**src/rtl/dmem_bridge_pkg.sv**
```systemverilog
// rtl/dmem_bridge_pkg.sv - shared types and sizing for the data-memory bridge
package dmem_bridge_pkg;

    typedef enum logic [1:0] {
        IDLE  = 2'd0,
        WR    = 2'd1,
        RD    = 2'd2,
        RDONE = 2'd3
    } state_t;

    localparam int WBUF_DEPTH = 2;

endpackage

```
**src/rtl/dmem_bridge_if.sv**
```systemverilog
// rtl/dmem_bridge_if.sv - controller-side and memory-side bundles of the bridge
interface dmem_cpu_if #(
    parameter int N = 16
);
    logic         memread;
    logic         memwrite;
    logic [N-1:0] addr;
    logic [N-1:0] wdata;
    logic [N-1:0] rdata;
    logic         stall;

    modport master (output memread, memwrite, addr, wdata, input rdata, stall);
    modport slave  (input memread, memwrite, addr, wdata, output rdata, stall);
endinterface

interface dmem_mem_if #(
    parameter int N = 16
);
    logic         m_req;
    logic         m_we;
    logic [N-1:0] m_addr;
    logic [N-1:0] m_wdata;
    logic         m_ack;
    logic [N-1:0] m_rdata;

    modport master (output m_req, m_we, m_addr, m_wdata, input m_ack, m_rdata);
    modport slave  (input m_req, m_we, m_addr, m_wdata, output m_ack, m_rdata);
endinterface

```
**src/rtl/dmem_bridge_wbuf_fifo.sv**
```systemverilog
// rtl/dmem_bridge_wbuf_fifo.sv - in-order posted-store buffer holding {addr,data}
module wbuf_fifo #(
    parameter int n     = 16,
    parameter int depth = 2
) (
    input  logic         clk,
    input  logic         reset,
    input  logic         push,
    input  logic         pop,
    input  logic [n-1:0] push_addr,
    input  logic [n-1:0] push_data,
    output logic         full,
    output logic         empty,
    output logic [n-1:0] head_addr,
    output logic [n-1:0] head_data
);
    localparam int PW = (depth > 1) ? $clog2(depth) : 1;
    localparam logic [PW:0]   CNT_FULL = (PW+1)'(depth);
    localparam logic [PW-1:0] PTR_LAST = PW'(depth - 1);

    logic [n-1:0]  r_addr [depth];
    logic [n-1:0]  r_data [depth];
    logic [PW-1:0] r_wr_ptr;
    logic [PW-1:0] r_rd_ptr;
    logic [PW:0]   r_count;
    logic          w_push;
    logic          w_pop;

    assign full      = (r_count == CNT_FULL);
    assign empty     = (r_count == '0);
    assign w_push    = push && !full;
    assign w_pop     = pop && !empty;
    assign head_addr = r_addr[r_rd_ptr];
    assign head_data = r_data[r_rd_ptr];

    always_ff @(posedge clk or negedge reset) begin
        if (!reset) begin
            r_wr_ptr <= '0;
            r_rd_ptr <= '0;
            r_count  <= '0;
        end else begin
            if (w_push) begin
                r_wr_ptr <= (r_wr_ptr == PTR_LAST) ? '0 : r_wr_ptr + 1'b1;
            end
            if (w_pop) begin
                r_rd_ptr <= (r_rd_ptr == PTR_LAST) ? '0 : r_rd_ptr + 1'b1;
            end
            if (w_push && !w_pop) begin
                r_count <= r_count + 1'b1;
            end else if (w_pop && !w_push) begin
                r_count <= r_count - 1'b1;
            end
        end
    end

    // Payload needs no reset: it is only observed while the count says it is valid.
    always_ff @(posedge clk) begin
        if (w_push) begin
            r_addr[r_wr_ptr] <= push_addr;
            r_data[r_wr_ptr] <= push_data;
        end
    end

endmodule

```
**src/rtl/dmem_bridge.sv**
```systemverilog
// rtl/dmem_bridge.sv - stalling data-memory bridge with posted stores and ordered loads
module dmem_bridge
    import dmem_bridge_pkg::*;
#(
    parameter int n = 16
) (
    input  logic       clk,
    input  logic       reset,
    dmem_cpu_if.slave  cpu,
    dmem_mem_if.master mem
);
    state_t       r_state;
    state_t       w_next;
    logic [n-1:0] r_m_addr;
    logic [n-1:0] r_m_wdata;
    logic [n-1:0] r_rdata;
    logic         w_full;
    logic         w_empty;
    logic [n-1:0] w_head_addr;
    logic [n-1:0] w_head_data;
    logic         w_push;
    logic         w_pop;
    logic         w_load_wr;
    logic         w_load_rd;
    logic         w_capture;
    logic         w_req;
    logic         w_we;
    logic         w_stall;

    // A load always yields to the store path; memwrite alongside memread is dropped.
    assign w_push  = cpu.memwrite && !cpu.memread && !w_full;
    assign w_stall = reset && ((cpu.memread && (r_state != RDONE)) ||
                               (cpu.memwrite && !cpu.memread && w_full));

    wbuf_fifo #(
        .n     (n),
        .depth (WBUF_DEPTH)
    ) u_wbuf (
        .clk       (clk),
        .reset     (reset),
        .push      (w_push),
        .pop       (w_pop),
        .push_addr (cpu.addr),
        .push_data (cpu.wdata),
        .full      (w_full),
        .empty     (w_empty),
        .head_addr (w_head_addr),
        .head_data (w_head_data)
    );

    always_ff @(posedge clk or negedge reset) begin
        if (!reset) begin
            r_state <= IDLE;
        end else begin
            r_state <= w_next;
        end
    end

    always_comb begin
        w_next    = r_state;
        w_pop     = 1'b0;
        w_load_wr = 1'b0;
        w_load_rd = 1'b0;
        w_capture = 1'b0;
        w_req     = 1'b0;
        w_we      = 1'b0;
        case (r_state)
            IDLE: begin
                // Draining stores first gives store-to-load ordering without forwarding.
                if (!w_empty) begin
                    w_next    = WR;
                    w_load_wr = 1'b1;
                end else if (cpu.memread) begin
                    w_next    = RD;
                    w_load_rd = 1'b1;
                end
            end
            WR: begin
                w_req = 1'b1;
                w_we  = 1'b1;
                if (mem.m_ack) begin
                    w_pop  = 1'b1;
                    w_next = IDLE;
                end
            end
            RD: begin
                w_req = 1'b1;
                if (mem.m_ack) begin
                    w_capture = 1'b1;
                    w_next    = RDONE;
                end
            end
            RDONE: begin
                w_next = IDLE;
            end
            default: begin
                w_next = IDLE;
            end
        endcase
    end

    // Address/data are latched on entry so they stay frozen for the whole request.
    always_ff @(posedge clk or negedge reset) begin
        if (!reset) begin
            r_m_addr  <= '0;
            r_m_wdata <= '0;
            r_rdata   <= '0;
        end else begin
            if (w_load_wr) begin
                r_m_addr  <= w_head_addr;
                r_m_wdata <= w_head_data;
            end else if (w_load_rd) begin
                r_m_addr  <= cpu.addr;
            end
            if (w_capture) begin
                r_rdata <= mem.m_rdata;
            end
        end
    end

    assign mem.m_req   = w_req;
    assign mem.m_we    = w_we;
    assign mem.m_addr  = r_m_addr;
    assign mem.m_wdata = r_m_wdata;
    assign cpu.rdata   = r_rdata;
    assign cpu.stall   = w_stall;

endmodule

```
**src/flat_wrapper.sv**
```systemverilog
// flat-port wrapper written by rule: the top's interface ports become plain ports
module dmem_bridge_flat import dmem_bridge_pkg::*;
#(
    parameter int n = 16
)
  (clk, reset, cpu_memread, cpu_memwrite, cpu_addr, cpu_wdata, cpu_rdata, cpu_stall, mem_m_req, mem_m_we, mem_m_addr, mem_m_wdata, mem_m_ack, mem_m_rdata);
  dmem_cpu_if cpu_i ();
  dmem_mem_if mem_i ();
  input  logic clk;
  input  logic reset;
  input wire logic [$bits(cpu_i.memread)-1:0] cpu_memread;
  input wire logic [$bits(cpu_i.memwrite)-1:0] cpu_memwrite;
  input wire logic [$bits(cpu_i.addr)-1:0] cpu_addr;
  input wire logic [$bits(cpu_i.wdata)-1:0] cpu_wdata;
  output wire logic [$bits(cpu_i.rdata)-1:0] cpu_rdata;
  output wire logic [$bits(cpu_i.stall)-1:0] cpu_stall;
  output wire logic [$bits(mem_i.m_req)-1:0] mem_m_req;
  output wire logic [$bits(mem_i.m_we)-1:0] mem_m_we;
  output wire logic [$bits(mem_i.m_addr)-1:0] mem_m_addr;
  output wire logic [$bits(mem_i.m_wdata)-1:0] mem_m_wdata;
  input wire logic [$bits(mem_i.m_ack)-1:0] mem_m_ack;
  input wire logic [$bits(mem_i.m_rdata)-1:0] mem_m_rdata;
  assign cpu_i.memread = cpu_memread;
  assign cpu_i.memwrite = cpu_memwrite;
  assign cpu_i.addr = cpu_addr;
  assign cpu_i.wdata = cpu_wdata;
  assign cpu_rdata = cpu_i.rdata;
  assign cpu_stall = cpu_i.stall;
  assign mem_m_req = mem_i.m_req;
  assign mem_m_we = mem_i.m_we;
  assign mem_m_addr = mem_i.m_addr;
  assign mem_m_wdata = mem_i.m_wdata;
  assign mem_i.m_ack = mem_m_ack;
  assign mem_i.m_rdata = mem_m_rdata;
  dmem_bridge #(.n(n)) u_core (.clk(clk), .reset(reset), .cpu(cpu_i), .mem(mem_i));
endmodule
```
**config.mk**
```make
export PLATFORM = ihp-sg13g2
export DESIGN_NAME = dmem_bridge_flat
export DESIGN_NICKNAME = d
export VERILOG_FILES = /design/src/rtl/dmem_bridge_pkg.sv /design/src/rtl/dmem_bridge_if.sv /design/src/rtl/dmem_bridge_wbuf_fifo.sv /design/src/rtl/dmem_bridge.sv /design/src/flat_wrapper.sv
export SDC_FILE = /design/constraint.sdc
export NUM_CORES = 1
export LEC_CHECK = 0
export BUFFER_PORTS_ARGS = -buffer_cell sg13g2_buf_4
export CAP_MARGIN = 20
export CELL_PAD_IN_SITES_DETAIL_PLACEMENT = 1
export CELL_PAD_IN_SITES_GLOBAL_PLACEMENT = 2
export CORE_MARGIN = 20
export CORE_UTILIZATION = 44
export DETAILED_ROUTE_END_ITERATION = 16
export PLACE_DENSITY_LB_ADDON = 0.1
export SYNTH_ARGS = -nofsm -noshare
export SYNTH_HDL_FRONTEND = slang
export SYNTH_SLANG_ARGS = --single-unit
```
**constraint.sdc**
```tcl
create_clock -name clk -period 3 [get_ports clk]
set_clock_uncertainty 0.2 [all_clocks]
set_input_delay 0.3 -clock clk [delete_from_list [all_inputs] [get_ports clk]]
set_output_delay 0.3 -clock clk [all_outputs]
set_load 0.02 [all_outputs]
```
[Word-level counts from Yosys, hierarchy flattened]
Memory sizes are Yosys's and may differ from the RTL's. A register that Yosys moved wholly into a read port is not among the register bits.
Cells that the tools add are included.
Storage, ports and cells
  bits in registers: 38
  latch bits: 0
  bits in writable memories: 64
  bits in read-only memories: 0
  input port bits: 53
  output and inout port bits: 51
  logic and storage cells: 65
  memories: 2
Memory list
  u_core.u_wbuf.r_addr: words 2, width 16, rd ports 1, clocked after memory_dff 0, wr ports 1, RTL line dmem_bridge_wbuf_fifo.sv:21  | logic [n-1:0] r_addr [depth];
  u_core.u_wbuf.r_data: words 2, width 16, rd ports 1, clocked after memory_dff 1, wr ports 1, RTL line dmem_bridge_wbuf_fifo.sv:22  | logic [n-1:0] r_data [depth];
Operators by class
  $add $sub $neg: 4
  multipliers: 0
  div/mod/pow operators: 0
  $lt $le $gt $ge: 0
  eq/ne operators: 8
  shift-type cells: 0
  mux-type cells: 23
  bitwise logic cells: 0
  reductions and logical operators: 22
Operators with widths (number)
  2-to-1 mux 16 bit: 2
  2-to-1 mux 1 bit: 14
  2-to-1 mux 2 bit: 6
  logical AND 1 bit: 9
  case mux 2 bit (4 select lines): 1
  == test 2 bit, second input constant: 3
  logical NOT 1 bit: 6
  != test 2 bit, second input constant: 3
  logical NOT 2 bit: 2
  nonzero test 2 bit: 2
  != test 3 bit, second input constant: 1
  AND reduction 3 bit: 1
  adder 1 bit, second input constant: 2
  adder 2 x 1 -> 2 bit, second input constant: 1
  == test 2 x 1 -> 1 bit, second input constant: 1
  OR reduction 2 bit: 1
  subtractor 2 x 1 -> 2 bit, second input constant: 1
  logical OR 1 bit: 1

[Depth between registers and ports, before layout]
Gate-level depths: netlist (run 1).
  depth after elaboration: 8
  gate-level depth with buffers: 6
  mapped depth without buffers: 3

[By module]
A second synthesis (run 1) with hierarchy kept.
Unflattened totals
  cells, all modules: 337
  area, all modules: 9420.4 sq um
By module, submodules not included
  wbuf_fifo: instances 1, cells each 197, area each 5450.5 sq um
  dmem_bridge: instances 1, cells each 140, area each 3969.9 sq um

[Least setup slack after synthesis (run 1)]
No wires, ideal clock.
  path type: input-to-output
  from: input cpu_memread
  to: output cpu_stall
  arrival time: 0.766 ns
  data required time: 2.500 ns
  slack: 1.734 ns
  stages: 4
  path buffers: 2
  cells stage by stage: buf_2 -> buf_1 -> a21oi_1 -> nor2_1
On the way
  cells in the longest elaborated chain, start to end: 5
Ends and longest elaborated chain
  start, declared: RTL line flat_wrapper.sv:11  | input wire logic [$bits(cpu_i.memread)-1:0] cpu_memread;
  logical NOT 1 bit: RTL line dmem_bridge.sv:33  | (cpu.memwrite && !cpu.memread && w_full));
  logical AND 1 bit (2 in a row): RTL line dmem_bridge.sv:33
  logical OR 1 bit (*): RTL line dmem_bridge.sv:32  | assign w_stall = reset && ((cpu.memread && (r_state != RDONE)) ||
  logical AND 1 bit (*): RTL line dmem_bridge.sv:32
  end, declared: RTL line flat_wrapper.sv:16  | output wire logic [$bits(cpu_i.stall)-1:0] cpu_stall;
Mark *: on every way between the ends. The rest lies on a longest branch, timed or not.

[Worst setup path in the final report (run 1)]
  from: input reset
  to: output cpu_stall
On the way
  cells in the longest elaborated chain, start to end: 1
Ends and longest elaborated chain
  start, declared: RTL line flat_wrapper.sv:10  | input logic reset;
  logical AND 1 bit: RTL line dmem_bridge.sv:32
Every way passes these cells.

==> flow_summary_export.csv, run 1 <==
group,metric,value,unit
setup_path,cp.arrival,1.19,ns
route,ant_nets,0,
floorplanning,taps,0,
placed_design,dpl.cell_count,563,
setup_path,startpoint,"reset",
synthesis,synthTopCellsByCount,"mux2_1, dfrbpq_1, nand3_1",
sta,hold_viol_final,0,
setup_path,crit_type,"in2out",
setup_path,reg2reg_depth,5,
setup_path,crit_path_end_kind,"output port",
route,drc,0,
sta,worst_pin_slew,0.381,ns
synthesis,synth_cells,386,
cells_and_area,layout.nets,717,
global_routing,grt_pass1_wl,31.0,mm
sta,setup_ws,1.31,ns
sta,slew_headroom,0.848,
synthesis,syn_avg_cell_area,25.2,sq um
global_routing,grt_max_degree,17,
cts,clockBufferDepth,3,
placed_design,gp_congestion,0.532,
cts,clock-sinks,118,
setup_path,worst_setup_path_start_kind,"primary input",
sta,fin_crit_sh,0.562,
cells_and_area,final_cells,672,
cts,cts-root-buf,"buf_8",
route,drt-total-wl,19.6,mm
cts,clock_latency,0.36,ns
floorplanning,initial_core_util,0.457,
setup_path,crit_end,"cpu_stall",
sta,fin_setup_tns,0,ns
synthesis,ys_seq_area_frac,0.594,
power,peakVddDrop,4.67,mV
flow_run,drv_cap,0,
setup_path,cp_max_fo,6,
power,powerDensity,562,nW/um^2
placed_design,dpl.hpwl,14.2,mm
cells_and_area,antennaDiodeCount,0,
global_routing,grt_pass1_vias,4378,
sta,slew_viol_final,0,
synthesis,synth.top_cell.area_share,0.594,
global_routing,antenna_found_initial,0,
sta,period_minus_slack,1.69,ns
cts,cts_tree,"built",
synthesis,synth-seq-cells,118,
route,wl_per_cell,29.1,um
sta,setup_violations,0,
floorplanning,ios,104,
cts,numCtsBuffers,49,
global_routing,grt_overflow_total,0,
cts,clk_transition_reported_paths,0.02,ns
synthesis,yosysMostFrequentCell,"mux2_1",
placed_design,port-buffer-count,103,
run_status,status,"finished, violations left",
route,initialDrtViolationCount,125,
cells_and_area,syn_to_final_growth,41.4,%
setup_path,required,2.50,ns
floorplanning,dieArea,35600,sq um
route,viasPerCell,5.52,
route,dr.pass1.iters,4,
setup_path,r2r_end,"u_core.u_wbuf.r_data[1][0]",
synthesis,synth_top_cell_by_area,"dfrbpq_1",
cells_and_area,layout-drive-gt1-share,0.238,
sta,fmax,0.593,GHz
global_routing,grt_usage,0.0762,
floorplanning,fp.coreArea,21300,sq um
worst_hold_path,min_path_type,"in2reg",
sta,rsz0062_at_grt,"no",
route,vias,3708,
cts,h-tree-depth,5,
synthesis,synth_area_leaders,"dfrbpq_1, mux2_1, buf_8",
power,leakage,547,nW
setup_path,reg2reg_from,"u_core.u_wbuf.r_count[0]",
run_status,violations,"fanout limit",
setup_path,r2r_slack,1.34,ns
floorplanning,rows,38,
floorplanning,die_h,189,um
sta,drv_fanout,1,
synthesis,syn_area,9730,sq um
synthesis,synth_ff_type,"dfrbpq_1",
synthesis,ys_warn_count,1,
placed_design,dpl_worst_slack,1.04,ns
synthesis,synth_cell_type_count,29,
floorplanning,die_w,189,um
[how the worst min path moves through the flow]
stage	cells after the start	end	start	slack, ns
2_1_floorplan	1	u_core.u_wbuf.r_addr[1][11]	u_core.u_wbuf.r_addr[1][11]	0.1
3_3_place_gp	2	u_core.mem.m_addr[12]	u_core.mem.m_addr[12]	0.10
3_5_place_dp	2	u_core.mem.m_addr[13]	u_core.mem.m_addr[13]	0.11
4_1_cts	4	u_core.u_wbuf.r_wr_ptr	cpu_memwrite	0.02
5_1_grt	4	u_core.u_wbuf.r_wr_ptr	cpu_memwrite	0.01
6_report	4	u_core.u_wbuf.r_wr_ptr	cpu_memwrite	0.04
[through the flow]
step | power (W) | hold WS [ns] | utilization | instance area, sq um
6_report | 0.00772 | 0.0361 | 0.645 | 13800
5_1_grt | 0.00809 | 0.0142 | 0.645 | 13800
4_1_cts | 0.00778 | 0.0162 | 0.645 | 13800
3_5_place_dp | 0.00551 | 0.109 | 0.534 | 11400
3_3_place_gp | 0.00546 | 0.104 | 0.534 | 11400
2_1_floorplan | 0.00489 | 0.0969 | - | 10200
[cell usage in the layout, fill, tap and decap left out, drive strengths merged]
cell         count
tiehi           64
nand2b           8
a221oi           1
nor2             7
and2             4
nand2            4
a21oi            3
nand3b           1
nand4           12
dlygate4sd3     50
dfrbpq         118
nand3           28
nor3             2
or2              2
a22oi            4
xor2             2
nor2b            4
buf            195
inv             11
o21ai           26
mux2           124
a21o             2
[registers in the layout, summed over array words and instances (netlist names)]
signal	flops
u_core.u_wbuf.r_addr	32
u_core.u_wbuf.r_data	32
u_core.cpu.rdata	16
u_core.mem.m_addr	16
u_core.mem.m_wdata	16
u_core.r_state	2
u_core.u_wbuf.r_count	2
u_core.u_wbuf.r_rd_ptr	1
u_core.u_wbuf.r_wr_ptr	1
[logic make-up (layout without fill, tap and decap cells)]
group / after synthesis / count (layout) / synth area share
AOI/OAI and AO/OA: 36 / 36 / 0.0356
xor gates and xnor gates: 2 / 2 / 0.00298
buffers and inverters: 33 / 256 / 0.0640
DFF: 118 / 118 / 0.594
muxes: 124 / 124 / 0.231
other: 1 / 64 / 0.000746
and+or+nand+nor: 72 / 72 / 0.0711
[critical path: stages]
cell and delay [ns]:
dlygate4sd3_1 0.35, buf_4 0.11, buf_1 0.16, nand2_1 0.08
nor2_1 0.07, buf_4 0.11
[routing by layer]
| metal | vias to the layer above | routed length (um) | global-route usage |
|---|---|---|---|
| Metal5 | - | 0 | 0 |
| Metal4 | 0 | 243 | 0.00287 |
| Metal3 | 24 | 8350 | 0.118 |
| Metal2 | 1695 | 11000 | 0.193 |
| Metal1 | 1989 | - | - |
[what timing repair did]
action / in CTS / in global routing
hold buffers: 50 / 0
setup buffers: 0 / 0
resized for setup: 0 / 0
endpoints found under the hold margin: 97 / 0
[final cells by class]
class                   count  area [sq um]
multi-input cells         234          3320
flip-flops and latches    118          5780
tie cells                  64           464
fillers                  1172          7550
repair buffers            196          2630
inverters                   1          5.44
clock buffers              49          1500
clock inverters            10          54.4
[power breakdown]
group          switching [W]  internal, W
sequential          0.000289      0.00322
clock               0.000614      0.00159
combinational       0.000874      0.00114
total                0.00178      0.00595
No activity file was read; power rests on OpenSTA's default activity.
==> run 2, diff against run 1 <==
--- a/config.mk
+++ b/config.mk
@@ -10,7 +10,7 @@
 export CELL_PAD_IN_SITES_DETAIL_PLACEMENT = 1
 export CELL_PAD_IN_SITES_GLOBAL_PLACEMENT = 2
 export CORE_MARGIN = 20
-export CORE_UTILIZATION = 44
+export CORE_UTILIZATION = 41
 export DETAILED_ROUTE_END_ITERATION = 16
 export PLACE_DENSITY_LB_ADDON = 0.1
 export SYNTH_ARGS = -nofsm -noshare
==> constraint.sdc (replaced) <==
create_clock -name clk -period 1.6 [get_ports clk]
set_clock_uncertainty 0.2 [all_clocks]
set_input_delay 0.16 -clock clk [delete_from_list [all_inputs] [get_ports clk]]
set_output_delay 0.16 -clock clk [all_outputs]
set_load 0.02 [all_outputs]
==> flow_summary_export.csv, run 2 (synthesized netlist as in run 1, its figures left out) <==
group,metric,value,unit
run_status,status,"finished, violations left",
run_status,violations,"fanout limit",
setup_path,reg2reg_from,"u_core.u_wbuf.r_count[0]",
cts,numCtsBuffers,49,
floorplanning,fp.coreArea,23200,sq um
cells_and_area,layout.nets,729,
sta,period_minus_slack,1.46,ns
setup_path,r2r_slack,0.17,ns
floorplanning,ios,104,
sta,drv_fanout,1,
cells_and_area,syn_to_final_growth,43.5,%
flow_run,drv_cap,0,
route,dr.pass1.iters,4,
power,powerDensity,1050,nW/um^2
power,peakVddDrop,11.1,mV
placed_design,gp_congestion,0.497,
cells_and_area,fillers,1313,
placed_design,place_area,11500,sq um
setup_path,critical_path.top_delay_family,"simple AND/OR/NAND/NOR gates",
setup_path,slowest_stage,"dfrbpq_1",
setup_path,worstPathCellList,"nor2b_2 > a21oi_1 > nor2_1 > buf_4",
worst_hold_path,holdPathEnd,"u_core.mem.m_addr[0]",
floorplanning,initial_core_util,0.419,
sta,hold_viol_final,0,
floorplanning,rows,40,
sta,fin_setup_tns,0,ns
cts,clock-sinks,118,
route,vias,3758,
setup_path,worst_setup_path_start_kind,"flop",
placed_design,dpl.hpwl,14.1,mm
power,clockPowerShare,0.285,
route,ant_nets,0,
global_routing,grt_pass1_wl,31.2,mm
floorplanning,die_h,194,um
setup_path,slowest_delay,0.26,ns
power,pwr-share-seq,0.450,
cts,clockBufferDepth,3,
cts,cts_tree,"built",
route,wl_per_cell,29.4,um
cells_and_area,most-common-layout-cells,"mux2_1, dfrbpq_1, buf_4, tiehi, dlygate4sd3_1",
cells_and_area,layout-drive-gt1-share,0.250,
floorplanning,dieArea,37600,sq um
route,drt-total-wl,20.1,mm
sta,rsz0062_at_grt,"no",
global_routing,grt_pass1_vias,4335,
global_routing,grt_overflow_total,0,
floorplanning,taps,0,
sta,fin_crit_sh,0.912,
power,leakage,662,nW
sta,slew_headroom,0.860,
sta,setup_violations,0,
setup_path,cp.arrival,1.10,ns
setup_path,required,1.24,ns
power,swShare,0.232,
power,intPower,0.0112,W
cells_and_area,utilization,0.601,
power,power.switching,0.00339,W
global_routing,antenna_found_initial,0,
cells_and_area,layout.cells.most_common,"mux2_1",
setup_path,crit_type,"reg2out",
cts,cts-root-buf,"buf_8",
setup_path,r2r_end,"u_core.u_wbuf.r_data[1][11]",
setup_path,crit_path_end_kind,"output port",
route,viasPerCell,5.49,
cts,clk_transition_reported_paths,0.02,ns
route,initialDrtViolationCount,167,
placed_design,port-buffer-count,103,
global_routing,grt_usage,0.0746,
worst_hold_path,hold_path_depth,2,
setup_path,reg2reg_depth,5,
setup_path,path_buf_inv,1,
setup_path,cp_max_fo,7,
cts,h-tree-depth,5,
power,comb_power_share,0.265,
floorplanning,die_w,194,um
cts,clock_latency,0.37,ns
sta,worst_pin_slew,0.351,ns
cells_and_area,fin_area,14000,sq um
route,drc,0,
global_routing,grt_max_degree,17,
cells_and_area,reg_top3,"u_core.u_wbuf.r_addr x32, u_core.u_wbuf.r_data x32",
worst_hold_path,hp-start,"u_core.mem.m_addr[0]",
cells_and_area,antennaDiodeCount,0,
worst_hold_path,min_path_type,"reg2reg",
sta,slew_viol_final,0,
sta,fmax,0.685,GHz
==> run 2: area by class of cell <==
class | instances | area (sq um) | area share
Tie cell | 64 | 464 | 0.0333
Inverter | 1 | 5.44 | 0.000390
Clock buffer | 49 | 1500 | 0.108
Multi-Input combinational cell | 234 | 3320 | 0.238
Timing Repair Buffer | 208 | 2830 | 0.203
Sequential cell | 118 | 5780 | 0.414
Clock inverter | 10 | 54.4 | 0.00390
==> run 2: power groups by stage <==
stage	combinational, W	sequential, W	clock [W]
after floorplan	0.00244	0.00673	0
after global placement	0.00377	0.00659	0
after detailed placement	0.00382	0.00662	0
after CTS	0.00394	0.00661	0.00420
after global routing	0.00423	0.00673	0.00437
final	0.00389	0.00659	0.00417
==> run 2: worst reg2reg max path: stages, from the launching register on <==
cell and delay (ns):
dfrbpq_1 0.27, nand2b_2 0.15, nand3_1 0.16, buf_8 0.14, buf_1 0.19, mux2_1 0.18
==> run 2: metal layers <==
layer   vias up  track usage  routed length [um]
Metal5        -            0                   0
Metal4        0     0.000838                 128
Metal3       13        0.115                8480
Metal2     1730        0.191               11500
Metal1     2015            -                   -
==> run 2: worst max path at each step <==
stage / startpoint / end / slack, ns / depth (start not counted)
after CTS: u_core.u_wbuf.r_count[1] / cpu_stall / 0.12 / 4
final: u_core.u_wbuf.r_count[1] / cpu_stall / 0.14 / 4
after global placement: cpu_memread / u_core.mem.m_addr[2] / 0.26 / 6
after floorplan: u_core.r_state[0] / u_core.mem.m_wdata[0] / 0.50 / 6
after detailed placement: u_core.r_state[1] / u_core.cpu.rdata[14] / 0.23 / 6
after global routing: u_core.u_wbuf.r_count[1] / cpu_stall / 0.03 / 4
==> run 2: repair_timing <==
action,4_1_cts,5_1_grt
gates resized for setup,0,0
setup buffers,0,0
hold endpoints to repair,108,0
hold buffers,53,0
==> run 2: metrics by stage <==
step	setup WS, ns	hold slack, ns	power [W]	instances
final	0.140	0.111	0.0146	684
after CTS	0.124	0.116	0.0147	684
after global routing	0.0307	0.120	0.0153	684
after floorplan	0.495	0.0457	0.00917	449
after global placement	0.263	0.104	0.0104	572
after detailed placement	0.227	0.109	0.0104	572
==> run 3, diff against run 2 <==
--- a/config.mk
+++ b/config.mk
@@ -9,7 +9,7 @@
 export CAP_MARGIN = 20
 export CELL_PAD_IN_SITES_DETAIL_PLACEMENT = 1
 export CELL_PAD_IN_SITES_GLOBAL_PLACEMENT = 2
-export CORE_MARGIN = 20
+export CORE_MARGIN = 22
 export CORE_UTILIZATION = 41
 export DETAILED_ROUTE_END_ITERATION = 16
 export PLACE_DENSITY_LB_ADDON = 0.1
==> flow_summary_export.csv, run 3 (synthesized netlist as in run 1, its figures left out) <==
group,metric,value,unit
run_status,status,"finished, violations left",
run_status,violations,"fanout limit",
floorplanning,initial_core_util,0.419,
cts,cts_tree,"built",
setup_path,slowest_stage,"dfrbpq_1",
power,p_total,0.0146,W
sta,fin_setup_tns,0,ns
power,leakage,662,nW
floorplanning,rows,40,
worst_hold_path,holdPathEnd,"u_core.u_wbuf.r_wr_ptr",
floorplanning,ios,104,
sta,hold_viol_final,0,
placed_design,port-buffer-count,103,
sta,slew_viol_final,0,
setup_path,reg2reg_from,"u_core.r_state[1]",
setup_path,crit_path_end_kind,"output port",
route,metal2_length,11.3,mm
global_routing,grt_usage,0.0717,
route,viasPerCell,5.45,
sta,setup_violations,0,
setup_path,required,1.24,ns
sta,rsz0062_at_grt,"no",
cells_and_area,layout-drive-gt1-share,0.258,
route,drc,0,
cells_and_area,layout.cells.most_common,"mux2_1",
route,vias,3724,
cells_and_area,final_cells,683,
cells_and_area,antennaDiodeCount,0,
route,dr_wl_metal3,8.66,mm
global_routing,antenna_found_initial,0,
route,metal4_length,113,um
flow_run,drv_cap,0,
global_routing,grt_overflow_total,0,
sta,fmax,0.692,GHz
setup_path,worst_setup_path_start_kind,"flop",
sta,slew_headroom,0.848,
global_routing,grt_pass1_wl,31.3,mm
cts,numCtsBuffers,49,
cells_and_area,fillers,1320,
placed_design,gp_congestion,0.519,
route,ant_nets,0,
cells_and_area,syn_to_final_growth,43.1,%
setup_path,r2r_end,"u_core.mem.m_addr[3]",
setup_path,r2r_slack,0.20,ns
cells_and_area,layout.nets,728,
cts,cts-root-buf,"buf_8",
sta,setup_ws,0.155,ns
placed_design,dpl_worst_slack,0.213,ns
setup_path,cp.arrival,1.08,ns
route,wl_per_cell,29.4,um
cells_and_area,most-common-layout-cells,"mux2_1, dfrbpq_1, buf_4, tiehi, dlygate4sd3_1",
cells_and_area,reg_top3,"u_core.u_wbuf.r_addr x32, u_core.u_wbuf.r_data x32",
floorplanning,taps,0,
power,powerDensity,1050,nW/um^2
route,initialDrtViolationCount,118,
placed_design,dpl.cell_count,570,
cts,h-tree-depth,5,
floorplanning,dieArea,39200,sq um
setup_path,crit_type,"reg2out",
route,drt-total-wl,20.1,mm
setup_path,worstPathCellList,"nor2b_2 > a21oi_1 > nor2_1 > buf_4",
sta,fin_crit_sh,0.903,
setup_path,cp_max_fo,7,
setup_path,reg2reg_depth,5,
worst_hold_path,hold_path_depth,5,
worst_hold_path,hp-start,"cpu_memread",
floorplanning,die_h,198,um
route,dr.pass1.iters,4,
setup_path,slowest_delay,0.25,ns
placed_design,dpl.hpwl,14.6,mm
floorplanning,die_w,198,um
cts,cts_resized,0,
global_routing,grt_pass1_vias,4408,
sta,drv_fanout,1,
sta,worst_pin_slew,0.381,ns
global_routing,grt_max_degree,17,
sta,period_minus_slack,1.44,ns
floorplanning,fp.coreArea,23200,sq um
cts,clockBufferDepth,3,
cts,clock-sinks,118,
power,peakVddDrop,12.3,mV
cells_and_area,utilization,0.600,
worst_hold_path,min_path_type,"in2reg",
cts,clock_latency,0.37,ns
cts,clk_transition_reported_paths,0.02,ns
-- run 3: timing repair --
| item | in CTS | in global routing |
|---|---|---|
| setup buffers | 0 | 0 |
| endpoints found under the hold margin | 116 | 0 |
| hold buffers | 54 | 0 |
-- run 3: stage by stage --
step                cell area [sq um]  hold slack (ns)
CTS                             13900           0.0262
detailed placement              11500            0.108
global placement                11500            0.102
floorplan                       10200           0.0457
global route                    13900           0.0504
finish                          13900           0.0372
-- run 3: critical path, delay by kind of cell, from the launching register on --
family	cells	cell delay [ns]
simple gates	2	0.26
flops	1	0.25
buf+inv	1	0.12
compound gates	1	0.09
-- run 3: power breakdown --
part           switching (W)  internal [W]
clock network        0.00120       0.00298
registers           0.000550       0.00604
logic                0.00164       0.00220
total                0.00339        0.0112
-- run 3: worst max-delay path by stage --
stage,start,depth (start not counted),endpoint,slack [ns]
2_1_floorplan,u_core.r_state[0],6,u_core.mem.m_wdata[0],0.50
3_3_place_gp,u_core.r_state[1],5,u_core.mem.m_addr[5],0.25
3_5_place_dp,u_core.r_state[1],5,u_core.mem.m_addr[3],0.21
4_1_cts,u_core.u_wbuf.r_count[1],4,cpu_stall,0.13
5_1_grt,u_core.r_state[1],5,u_core.mem.m_addr[3],0.07
6_report,u_core.u_wbuf.r_count[1],4,cpu_stall,0.16
-- run 3: final cells by class --
cell class | instances | area [sq um] | area share
Sequential cell | 118 | 5780 | 0.415
Multi-Input combinational cell | 234 | 3320 | 0.238
Timing Repair Buffer | 207 | 2800 | 0.201
Clock buffer | 49 | 1500 | 0.108
Tie cell | 64 | 464 | 0.0334
Clock inverter | 10 | 54.4 | 0.00391
Inverter | 1 | 5.44 | 0.000391
-- run 3: metal layers --
metal | up-vias | track usage | share of wire
Metal5 | - | 0 | 0
Metal4 | 0 | 0 | 0.0056
Metal3 | 18 | 0.112 | 0.43
Metal2 | 1698 | 0.183 | 0.56
Metal1 | 2008 | - | -
